$ cat src/rtl/score_keeper_if.sv
`default_nettype none
// ============================================================================
// Module   : score_keeper_if
// Brief    : Verdict/start inputs and game-status outputs of score_keeper.
//            The master drives Result/Start; the slave (score_keeper) drives
//            the registered status outputs.
// Revision : 1.0 - initial release
// ============================================================================
interface score_keeper_if;
  logic [1:0] Result;
  logic       Start;
  logic [7:0] Score;
  logic [2:0] Lives;
  logic       Playing;
  logic       Win;
  logic       Game_over;
  logic       Event;

  modport master (
    output Result, Start,
    input  Score, Lives, Playing, Win, Game_over, Event
  );

  modport slave (
    input  Result, Start,
    output Score, Lives, Playing, Win, Game_over, Event
  );
endinterface
`default_nettype wire

$ cat src/rtl/score_keeper.sv
`default_nettype none
// ============================================================================
// Module   : score_keeper
// Brief    : Round-based game scorer. Counts edge-detected verdicts while a
//            round is in progress; the round ends in WIN when the score hits
//            TARGET_SCORE or in LOSE when the lives run out. All outputs are
//            registered, so every effect appears one cycle after its cause.
// Revision : 1.0 - initial release
// ============================================================================
module score_keeper #(
  parameter int TARGET_SCORE = 10,  // 1..255
  parameter int START_LIVES  = 3    // 1..7
) (
  input  logic          Clock,
  input  logic          Reset,
  score_keeper_if.slave bus
);

  typedef enum logic [1:0] {
    IDLE = 2'd0,
    PLAY = 2'd1,
    WIN  = 2'd2,
    LOSE = 2'd3
  } state_t;

  localparam logic [7:0] c_target      = 8'(TARGET_SCORE);
  localparam logic [2:0] c_start_lives = 3'(START_LIVES);
  localparam logic [1:0] c_correct     = 2'b01;
  localparam logic [1:0] c_wrong       = 2'b10;

  state_t     r_state;
  state_t     w_state;
  logic [1:0] r_prev;
  logic [7:0] r_score;
  logic [7:0] w_score;
  logic [2:0] r_lives;
  logic [2:0] w_lives;
  logic       w_event;
  logic       r_event;
  logic       r_playing;
  logic       r_win;
  logic       r_lose;
  logic       w_new_verdict;

  // A verdict counts only on the cycle it appears or changes, so a held
  // Result is seen once; 01<->10 flips count as fresh verdicts.
  assign w_new_verdict = ((bus.Result == c_correct) || (bus.Result == c_wrong)) &&
                         (bus.Result != r_prev);

  // Verdict history: tracks Result every cycle regardless of state.
  always_ff @(posedge Clock) begin
    if (Reset) begin
      r_prev <= 2'b00;
    end else begin
      r_prev <= bus.Result;
    end
  end

  // State, counters and registered status flags.
  always_ff @(posedge Clock) begin
    if (Reset) begin
      r_state   <= IDLE;
      r_score   <= 8'd0;
      r_lives   <= 3'd0;
      r_event   <= 1'b0;
      r_playing <= 1'b0;
      r_win     <= 1'b0;
      r_lose    <= 1'b0;
    end else begin
      r_state   <= w_state;
      r_score   <= w_score;
      r_lives   <= w_lives;
      r_event   <= w_event;
      r_playing <= (w_state == PLAY);
      r_win     <= (w_state == WIN);
      r_lose    <= (w_state == LOSE);
    end
  end

  // Next-state and counter update; outside PLAY only Start has any effect,
  // and a Start reload there swallows any coincident verdict.
  always_comb begin
    w_state = r_state;
    w_score = r_score;
    w_lives = r_lives;
    w_event = 1'b0;
    case (r_state)
      IDLE, WIN, LOSE: begin
        if (bus.Start) begin
          w_state = PLAY;
          w_score = 8'd0;
          w_lives = c_start_lives;
        end
      end
      PLAY: begin
        if (w_new_verdict && (bus.Result == c_correct)) begin
          w_score = r_score + 8'd1;
          w_event = 1'b1;
          if ((r_score + 8'd1) == c_target) begin
            w_state = WIN;
          end
        end else if (w_new_verdict && (bus.Result == c_wrong)) begin
          // Lives is at least 1 in PLAY, so this cannot wrap.
          w_lives = r_lives - 3'd1;
          w_event = 1'b1;
          if (r_lives == 3'd1) begin
            w_state = LOSE;
          end
        end
      end
      default: begin
        w_state = IDLE;
      end
    endcase
  end

  assign bus.Score     = r_score;
  assign bus.Lives     = r_lives;
  assign bus.Playing   = r_playing;
  assign bus.Win       = r_win;
  assign bus.Game_over = r_lose;
  assign bus.Event     = r_event;

endmodule
`default_nettype wire

$ cat src/flat_wrapper.sv
// flat-port wrapper written by rule: the top's interface ports become plain ports
module score_keeper_flat 
#(
  parameter int TARGET_SCORE = 10,           
  parameter int START_LIVES  = 3           
)
  (Clock, Reset, bus_Result, bus_Start, bus_Score, bus_Lives, bus_Playing, bus_Win, bus_Game_over, bus_Event);
  score_keeper_if bus_i ();
  input  logic Clock;
  input  logic Reset;
  input wire logic [$bits(bus_i.Result)-1:0] bus_Result;
  input wire logic [$bits(bus_i.Start)-1:0] bus_Start;
  output wire logic [$bits(bus_i.Score)-1:0] bus_Score;
  output wire logic [$bits(bus_i.Lives)-1:0] bus_Lives;
  output wire logic [$bits(bus_i.Playing)-1:0] bus_Playing;
  output wire logic [$bits(bus_i.Win)-1:0] bus_Win;
  output wire logic [$bits(bus_i.Game_over)-1:0] bus_Game_over;
  output wire logic [$bits(bus_i.Event)-1:0] bus_Event;
  assign bus_i.Result = bus_Result;
  assign bus_i.Start = bus_Start;
  assign bus_Score = bus_i.Score;
  assign bus_Lives = bus_i.Lives;
  assign bus_Playing = bus_i.Playing;
  assign bus_Win = bus_i.Win;
  assign bus_Game_over = bus_i.Game_over;
  assign bus_Event = bus_i.Event;
  score_keeper #(.TARGET_SCORE(TARGET_SCORE), .START_LIVES(START_LIVES)) u_core (.Clock(Clock), .Reset(Reset), .bus(bus_i));
endmodule
$ cat config.mk
export PLATFORM = asap7
export DESIGN_NAME = score_keeper_flat
export DESIGN_NICKNAME = d
export VERILOG_FILES = /design/src/rtl/score_keeper_if.sv /design/src/rtl/score_keeper.sv /design/src/flat_wrapper.sv
export SDC_FILE = /design/constraint.sdc
export NUM_CORES = 1
export LEC_CHECK = 0
export BUFFER_PORTS_ARGS = -buffer_cell BUFx2_ASAP7_75t_R
export CAP_MARGIN = 20
export CORE_MARGIN = 1
export CORE_UTILIZATION = 30
export CORNER = TC
export CTS_CLUSTER_SIZE = 16
export DETAILED_ROUTE_END_ITERATION = 16
export SYNTH_ARGS = -nofsm -noshare
export SYNTH_HDL_FRONTEND = slang
export SYNTH_SLANG_ARGS = --single-unit
$ cat constraint.sdc
# times in ps, capacitances in fF
create_clock -name Clock -period 640 [get_ports Clock]
set_input_delay 0 -clock Clock [delete_from_list [all_inputs] [get_ports Clock]]
set_output_delay 0 -clock Clock [all_outputs]
set_load 1 [all_outputs]
==> impl_metrics.json, run 1 <==
{
  "outcome": "finished clean",
  "route.layer.m2.wl_um": 104,
  "worstSkewPairLatency_ps": 48,
  "simple_gate_area_share_of_the_yosys_netlist_pct": 27.0,
  "post_layout_nonfiller_instances": 196,
  "worstReg2RegEnd": "u_core.r_state[1]",
  "worstHoldPathCells": 4,
  "core_region_area_um2": 45.9,
  "finalCritPeriodShare_pct": 42.2,
  "hold-worst-slack_ps": 9.57,
  "synth_comb_area_leader": "simple AND/OR/NAND/NOR gates",
  "placed_cell_area_um2": 16.8,
  "leakage_nw": 15.9,
  "period_minus_slack_ps": 270,
  "fp.dieH_um": 8.87,
  "totalNegativeSetupSlack_ps": 0,
  "yosys.area_share.adder_pct": 0,
  "final_global_route_overflow_total": 0,
  "synth-xor-area-share_pct": 2.27,
  "finalWirelength_um": 253,
  "drt_iter0_markers": 28,
  "min-delay-start": "bus_Result[1]",
  "yosysSeqAreaShare_pct": 39.2,
  "cts_tree": "built",
  "nNetsFinal": 152,
  "clk_pin_slew_worst_paths_ps": 34,
  "required_ps": 678,
  "grt_pass1_vias": 998,
  "post-route-drc-count": 0,
  "timing.fmax_ghz": 3.70,
  "crit_arrival_ps": 308,
  "detail_route.wl_per_cell_um": 1.29,
  "end_kind": "register",
  "pin_count": 20,
  "std_cell_rows": 25,
  "layout-drive-gt1-share_pct": 42.5,
  "setup_repair_after_global_routing_missed_its_margin": "false",
  "synth_compound_area_share_pct": 23.8,
  "firstDrtPassIters": 2,
  "synth_area_per_cell_um2": 0.122,
  "irDropWorstVdd_mv": 0.814,
  "finalInstanceArea_um2": 17.9,
  "number_of_routed_nets_with_antenna_violations": 0,
  "critical_path_class": "reg -> reg",
  "start_kind": "register",
  "cts_root_buffer": "BUFx2",
  "htree_num_levels": 1,
  "fp.dieArea_um2": 78.6,
  "dp_cells": 182,
  "synth.ff_latch_count": 19,
  "numPortBuffers": 19,
  "clock-skew-final_ps": 4.66,
  "cts.sinks": 19,
  "synth_fp_nets": 121,
  "finalHoldViolCount": 0,
  "antennaDiodeCount": 0,
  "cts_max_path_buffers": 2,
  "syn-instance-count": 116,
  "grt_max_degree": 14,
  "slew_headroom_pct": 72.1,
  "grt_pass1_wl_um": 418,
  "maxCapViolations": 0,
  "timing.final.setup_violations": 0,
  "hold_path.class": "in -> reg",
  "cell_depth_of_the_worst_flop_to_flop_path": 6,
  "launch_instance_of_the_worst_register_to_register_path": "u_core.bus.Score[0]",
  "initial_utilization_pct": 30.8,
  "timing.critical_path.fanout_max": 6,
  "gp_routability_congestion": 0.491,
  "detailroute.via_count": 1061,
  "route.m3.wl_um": 120,
  "routed_via_density": 5.41,
  "dp.final_hpwl_um": 197,
  "ff2ff_setup_slack_ps": 370,
  "holdPathEnd": "u_core.r_prev[1]",
  "worst-slew-pin-transition_ps": 89.1,
  "wl_m4_um": 21,
  "synth_warnings": 1,
  "fillerInstances": 242,
  "areaGrowthSynthToFinish_pct": 26.7,
  "synth.distinct_cells": 24,
  "power_density_mw_per_mm2": 3910,
  "max_slew_vio_count": 0,
  "synthesis.area_um2": 14.1,
  "numCtsBuffers": 3,
  "chipWidth_um": 8.87,
  "global_route.usage.total_pct": 4.19,
  "postCtsResizedCells": 0
}
## worst max-delay path, stage by stage, from the launching register on
cell	delay (ps)
DFFHQNx1	74
OR5x2	69
NOR2x2	17
AOI21x1	12
OR4x2	55
AOI21x1	15
BUFx2	19
## power by group
group	internal [mW]	total, mW	switching, mW
combinational	0.00515	0.0100	0.00487
clock	0.0114	0.0231	0.0117
sequential	0.0359	0.0369	0.00104
## layout make-up
type	count	area (um2)	area share, %
Multi-Input combinational cell	74	7.51	41.9
Sequential cell	19	5.54	30.9
Timing Repair Buffer	29	2.11	11.8
Tap cell	50	1.46	8.14
Inverter	20	0.875	4.88
Clock buffer	4	0.423	2.36
## registers in the layout, indices dropped and copies added (netlist names)
register and flops:
u_core.bus.Win 1, u_core.bus.Lives 3, u_core.bus.Event 1, u_core.bus.Score 8, u_core.bus.Game_over 1, u_core.r_prev 2
u_core.r_state 2, u_core.bus.Playing 1
## per-layer routing
metal  part of all wire [%]  track usage [%]  vias to the layer above
M7                        0                0                        -
M6                        0                0                        0
M5                      2.8             1.16                        0
M4                      8.3             2.17                       10
M3                       47             8.41                       42
M2                       41             8.62                      554
M1                        -                -                      455
## synth_stat cells
cell type / number / area [um2]
XNOR2x2: 2 / 0.321
OR5x2: 1 / 0.131
AND4x1: 2 / 0.204
NOR2x1: 4 / 0.350
OAI21x1: 5 / 0.583
OR3x1: 5 / 0.437
AND4x2: 2 / 0.233
INVx1: 20 / 0.875
DFFHQNx1: 19 / 5.54
AND3x2: 2 / 0.204
OA21x2: 9 / 0.919
OR4x1: 3 / 0.306
BUFx2: 3 / 0.219
NAND2x1: 2 / 0.175
AND3x1: 7 / 0.612
OR2x2: 1 / 0.0875
OR4x2: 1 / 0.117
OA211x2: 2 / 0.233
AOI21x1: 5 / 0.583
AO21x1: 10 / 0.875
NOR2x2: 1 / 0.146
OR5x1: 1 / 0.117
AOI211x1: 1 / 0.175
AND2x2: 8 / 0.700
## cell usage in the layout, fill, tap and decap left out, types with 3 or more instances in the layout
cell type  count
AOI21x1        5
OA21x2         9
DFFHQNx1      19
INVx1         20
AND3x1         7
AO21x1        10
OR4x1          3
AND2x2         8
OR3x1          5
BUFx2         32
NOR2x1         4
OAI21x1        5
## metrics by stage
step           power (mW)  setup slack [ps]  utilization (%)
2_1_floorplan      0.0456               394                -
3_3_place_gp       0.0477               386             36.5
3_5_place_dp       0.0477               384             36.5
4_1_cts            0.0706               369             39.0
5_1_grt            0.0720               362             39.0
6_report           0.0700               370             39.0
## what timing repair did
| item | CTS | global route |
|---|---|---|
| hold endpoints to repair | 10 | 0 |
| hold buffers | 10 | 0 |
| setup buffers | 0 | 0 |
## kinds of logic after synthesis
| group | Yosys count |
|---|---|
| simple gates | 40 |
| flops | 19 |
| xor+xnor | 2 |
| buf+inv | 23 |
| compound gates | 32 |
## worst max path at each step
stage / from / endpoint / slack [ps] / cells past startpoint
3_5_place_dp: u_core.r_state[1] / u_core.bus.Game_over / 384 / 5
5_1_grt: u_core.r_state[1] / u_core.r_state[1] / 362 / 6
3_3_place_gp: u_core.r_state[1] / u_core.bus.Game_over / 386 / 5
4_1_cts: u_core.bus.Score[4] / u_core.r_state[1] / 369 / 6
2_1_floorplan: u_core.r_state[1] / u_core.bus.Game_over / 394 / 5
6_report: u_core.bus.Score[0] / u_core.r_state[1] / 370 / 6
Power figures use the tool's default switching activity.
==> run 2: changes to the inputs <==
clock period = 220 ps   (was 640 ps; I/O delays follow)
==> run 2 against run 1 <==
Net effect:
- largest cell class unchanged
- largest power group unchanged
- clock skew down 1.1 ps
- utilization is 3.3 points higher
- setup slack got worse by 380 ps
- critical path type unchanged
- via count up 6.0%
- clock power grew to 2.9 times the previous value
- the flow now finishes with violations (setup timing)
==> impl_metrics.json, run 2 (synthesized netlist as in run 1, its figures left out) <==
{
  "numCtsBuffers": 3,
  "layout-drive-gt1-share_pct": 50.3,
  "timing.critical_path.cells": "OR5x2 -> AND4x2 -> AOI21x1 -> OR4x2 -> AND3x2",
  "number_of_routed_nets_with_antenna_violations": 0,
  "maxCapViolations": 0,
  "fp.dieH_um": 8.87,
  "initial_utilization_pct": 30.8,
  "numPortBuffers": 19,
  "crit_arrival_ps": 263,
  "clk_pin_slew_worst_paths_ps": 34,
  "setup_repair_after_global_routing_missed_its_margin": "true",
  "share_comb_of_total_power_pct": 15.8,
  "cts.sinks": 19,
  "cts_tree": "built",
  "cts_max_path_buffers": 2,
  "post_layout_nonfiller_instances": 213,
  "period_minus_slack_ps": 227,
  "irDropWorstVdd_mv": 2.50,
  "routed_via_density": 5.28,
  "grt_max_degree": 14,
  "areaGrowthSynthToFinish_pct": 37.5,
  "gp_routability_congestion": 0.493,
  "global_route.usage.total_pct": 4.51,
  "power_density_mw_per_mm2": 10600,
  "leakage_nw": 19.0,
  "std_cell_rows": 25,
  "drt_iter0_markers": 20,
  "timing.critical_path.fanout_max": 5,
  "cell_internal_pwr_mw": 0.155,
  "clock_power_share_pct": 32.1,
  "net-switching-power_mw": 0.0508,
  "cts_root_buffer": "BUFx2",
  "antennaDiodeCount": 0,
  "detailroute.via_count": 1125,
  "finalCritPeriodShare_pct": 103,
  "power.sequential.fraction_pct": 52.1,
  "outcome": "finished, violations left",
  "detail_route.wl_per_cell_um": 1.24,
  "timing.final.setup_violations": 5,
  "dp_cells": 199,
  "htree_num_levels": 1,
  "critical_path.max_stage_delay_ps": 66,
  "power.total_mw": 0.206,
  "required_ps": 256,
  "post-cts-setup-buffer-count": 0,
  "pin_count": 20,
  "finalWirelength_um": 265,
  "start_kind": "register",
  "chipWidth_um": 8.87,
  "worst-slew-pin-transition_ps": 88.8,
  "layout.cells.most_common": "BUFx2",
  "slew_headroom_pct": 72.2,
  "mostFrequentLayoutCells": "32 x BUFx2, 19 x DFFHQNx1, 18 x INVx1, 17 x BUFx3, 10 x AO21x1",
  "grt_pass1_vias": 1126,
  "hold_path.class": "in -> reg",
  "finalHoldViolCount": 0,
  "cpMaxStageDelayCell": "OR5x2",
  "timing.fmax_ghz": 4.41,
  "fp.dieArea_um2": 78.6,
  "post-route-drc-count": 0,
  "power_switching_share_pct": 24.7,
  "clock-skew-final_ps": 3.56,
  "critical_path_class": "reg -> reg",
  "firstDrtPassIters": 2,
  "max_slew_vio_count": 0,
  "core_region_area_um2": 45.9,
  "violated_checks": "setup timing",
  "nNetsFinal": 169,
  "final_global_route_overflow_total": 0,
  "worstSkewPairLatency_ps": 46,
  "end_kind": "register",
  "postLayoutSetupSlackWorst_ps": -7.00,
  "largest_register_ffs": 8,
  "grt_pass1_wl_um": 456,
  "dp.final_hpwl_um": 219
}
## run 2: changes by cell type in the layout (fill, tap and decap cells not counted)
cell	before	now
INVx1	20	18
BUFx3	0	17
AND3x2	2	3
AND3x1	7	6
INVx2	0	2
## run 2: critical path, delay by kind of cell, from the launching register on
family	cells	cell delay [ps]
simple gates	4	146
flops	1	59
compound gates	1	11
## run 2: metrics by stage
stage               hold WS, ps  utilization [%]  cell area (um2)  TNS [ps]  setup WS [ps]
global route               9.19             42.3             19.4     -73.5          -12.9
global placement           22.5             39.8             18.3     -34.1          -8.53
detailed placement         22.8             39.8             18.3     -45.8          -10.5
finish                     8.43             42.3             19.4     -31.2          -7.00
floorplan                  7.04                -             14.2     -87.7          -18.2
CTS                        7.89             42.3             19.4     -45.8          -9.71
## run 2: final timing paths
path | start | end | slack, ps | depth (start not counted)
max | u_core.bus.Score[2] | u_core.bus.Playing | -7 | 5
min | bus_Result[1] | u_core.r_prev[1] | 8 | 4
max reg2reg | u_core.bus.Score[2] | u_core.bus.Playing | -7 | 5
min reg2reg | u_core.bus.Lives[2] | u_core.bus.Lives[2] | 77 | 2
## run 2: timing repair
item | CTS | global route
gates resized for setup | 0 | 1
endpoints found under the setup margin | 5 | 13
hold buffers | 10 | 0
pin swaps | 3 | 6
endpoints found under the hold margin | 10 | 0
## run 2: cell type report
class	count	area, um2
multi-input combinational	74	7.52
timing repair buffer	46	3.60
tap	50	1.46
inverter	20	0.904
clock buffer	4	0.423
fill	252	26.5
sequential	19	5.54
## run 2: power groups by stage
stage,logic (mW),clock network [mW],registers (mW)
2_1_floorplan,0.0210,0,0.112
3_3_place_gp,0.0295,0,0.112
3_5_place_dp,0.0297,0,0.112
4_1_cts,0.0327,0.0667,0.107
5_1_grt,0.0343,0.0691,0.107
6_report,0.0325,0.0661,0.107
## run 2: metal layers
metal / vias up / routed length [um] / track usage, %
M7: - / 0 / 0
M6: 0 / 0 / 0
M5: 0 / 7 / 1.27
M4: 12 / 18 / 2.11
M3: 39 / 134 / 9.63
M2: 585 / 104 / 8.79
M1: 489 / - / -
==> run 3: changes to the inputs <==
BUFFER_PORTS_ARGS = -buffer_cell BUFx4_ASAP7_75t_R   (was -buffer_cell BUFx2_ASAP7_75t_R)
REMOVE_ABC_BUFFERS = 1   (was not set)
==> run 3 against run 2 <==
Net effect:
- the run still ends with setup timing unresolved
- first-iteration DRC count up 20%
- design area up 4.0%
- combinational power up 9.8%
- sequential power about the same
- critical path type unchanged
- largest cell class unchanged
- largest power group unchanged
==> impl_metrics.json, run 3 (synthesized netlist as in run 1, its figures left out) <==
{
  "drt_iter0_markers": 24,
  "final_global_route_overflow_total": 0,
  "routed_via_density": 5.40,
  "dp.final_hpwl_um": 221,
  "cpMaxStageDelayCell": "OR5x2",
  "firstDrtPassIters": 3,
  "worst-slew-pin-transition_ps": 90.7,
  "clk_pin_slew_worst_paths_ps": 35,
  "power_density_mw_per_mm2": 10300,
  "antennaDiodeCount": 0,
  "outcome": "finished, violations left",
  "fillerInstances": 259,
  "std_cell_rows": 25,
  "critical_path_buffers_and_inverters": 1,
  "worstHoldPathCells": 4,
  "areaGrowthSynthToFinish_pct": 43.1,
  "critical_path_class": "reg -> reg",
  "timing.critical_path.fanout_max": 4,
  "cts_root_buffer": "BUFx2",
  "cts_tree": "built",
  "mostFrequentLayoutCells": "20 x INVx1, 19 x BUFx4, 19 x DFFHQNx1, 17 x BUFx3, 13 x BUFx2",
  "required_ps": 269,
  "postLayoutSetupSlackWorst_ps": -15.4,
  "max_slew_vio_count": 0,
  "pin_count": 20,
  "hold_path.class": "in -> reg",
  "fp.dieArea_um2": 78.6,
  "leakage_nw": 21.1,
  "crit_cells": 5,
  "finalHoldViolCount": 0,
  "timing.final.setup_violations": 6,
  "route.layer.m2.wl_um": 112,
  "detail_route.wl_per_cell_um": 1.29,
  "start_kind": "register",
  "wl_m4_um": 22,
  "setup_repair_after_global_routing_missed_its_margin": "true",
  "irDropWorstVdd_mv": 2.22,
  "fp.dieH_um": 8.87,
  "period_minus_slack_ps": 235,
  "layout.cells.most_common": "INVx1",
  "crit_arrival_ps": 284,
  "worstReg2RegEnd": "u_core.bus.Score[7]",
  "min-delay-start": "bus_Start",
  "detailroute.via_count": 1155,
  "holdPathEnd": "u_core.r_state[1]",
  "largest_register_ffs": 8,
  "grt_max_degree": 14,
  "initial_utilization_pct": 30.8,
  "nNetsFinal": 170,
  "path_delay_family": "simple AND/OR/NAND/NOR gates",
  "timing.fmax_ghz": 4.25,
  "cell_depth_of_the_worst_flop_to_flop_path": 5,
  "violated_checks": "setup timing",
  "critical_path.max_stage_delay_ps": 68,
  "global_route.usage.total_pct": 4.86,
  "htree_num_levels": 1,
  "numCtsBuffers": 3,
  "grt_pass1_vias": 1176,
  "slew_headroom_pct": 71.7,
  "numPortBuffers": 19,
  "highest_layer_used_for_signal_routing": "M5",
  "cts_max_path_buffers": 2,
  "worst_setup_slack_post_dpl_ps": -14.7,
  "clock-skew-final_ps": 3.70,
  "number_of_routed_nets_with_antenna_violations": 0,
  "core_region_area_um2": 45.9,
  "gp_routability_congestion": 0.509,
  "post-route-drc-count": 0,
  "end_kind": "register",
  "grt_pass1_wl_um": 491,
  "worstSkewPairLatency_ps": 47,
  "launch_instance_of_the_worst_register_to_register_path": "u_core.bus.Score[4]",
  "finalCritPeriodShare_pct": 107,
  "layout-drive-gt1-share_pct": 50.0,
  "timing.critical_path.cells": "OR5x2 -> BUFx6f -> OR3x1 -> AO21x1 -> OA211x2",
  "maxCapViolations": 0,
  "cts.sinks": 19,
  "ff2ff_setup_slack_ps": -15,
  "chipWidth_um": 8.87,
  "power.total_mw": 0.209,
  "finalWirelength_um": 277,
  "route.m3.wl_um": 136
}
run 3: worst max path at each step:
stage	from	to
after floorplan	u_core.r_state[1]	u_core.bus.Game_over
after global placement	u_core.bus.Score[4]	u_core.r_state[1]
after detailed placement	u_core.bus.Score[4]	u_core.r_state[1]
after CTS	u_core.bus.Score[4]	u_core.bus.Score[7]
after global routing	u_core.bus.Score[4]	u_core.bus.Score[7]
final	u_core.bus.Score[4]	u_core.bus.Score[7]
run 3: repair_timing:
action	in CTS	in global routing
pin swaps	4	3
setup buffers	1	0
gates resized for setup	0	3
endpoints found under the setup margin	9	12
hold buffers	10	0
hold endpoints to repair	8	0
run 3: report_power, final:
| part | total (mW) | internal [mW] | switching, mW | leakage, nW |
|---|---|---|---|---|
| clock network | 0.0662 | 0.0331 | 0.0331 | 0.512 |
| logic | 0.0357 | 0.0197 | 0.0159 | 16.4 |
| registers | 0.107 | 0.104 | 0.00241 | 4.22 |
run 3: routing by layer:
metal	vias up	GRT usage (%)
M1	491	-
M2	606	10.1
M3	49	9.84
M4	9	2.59
M5	0	1.11
M6	0	0
M7	-	0
run 3: final cells by class:
type	count	area [um2]	area share (%)
clock buffer	4	0.423	2.09
inverter	20	0.875	4.32
multi-input combinational	74	7.64	37.8
sequential	19	5.54	27.4
tap	50	1.46	7.20
timing repair buffer	47	4.30	21.3
run 3: worst min-delay path, delay by kind of cell:
kind,cells,cell delay [ps]
buf+inv,2,38
compound gates,2,32
run 3: metrics by stage:
| stage | std cells | hold WS [ps] | area, um2 | TNS, ps | utilization (%) |
|---|---|---|---|---|---|
| 2_1_floorplan | 113 | -5.29 | 13.9 | -139 | - |
| 3_3_place_gp | 199 | 23.5 | 18.9 | -67.0 | 41.1 |
| 3_5_place_dp | 199 | 24.1 | 18.9 | -88.5 | 41.1 |
| 4_1_cts | 214 | 3.95 | 20.1 | -69.1 | 43.8 |
| 5_1_grt | 214 | 4.85 | 20.2 | -91.1 | 44.1 |
| 6_report | 214 | 5.14 | 20.2 | -57.0 | 44.1 |
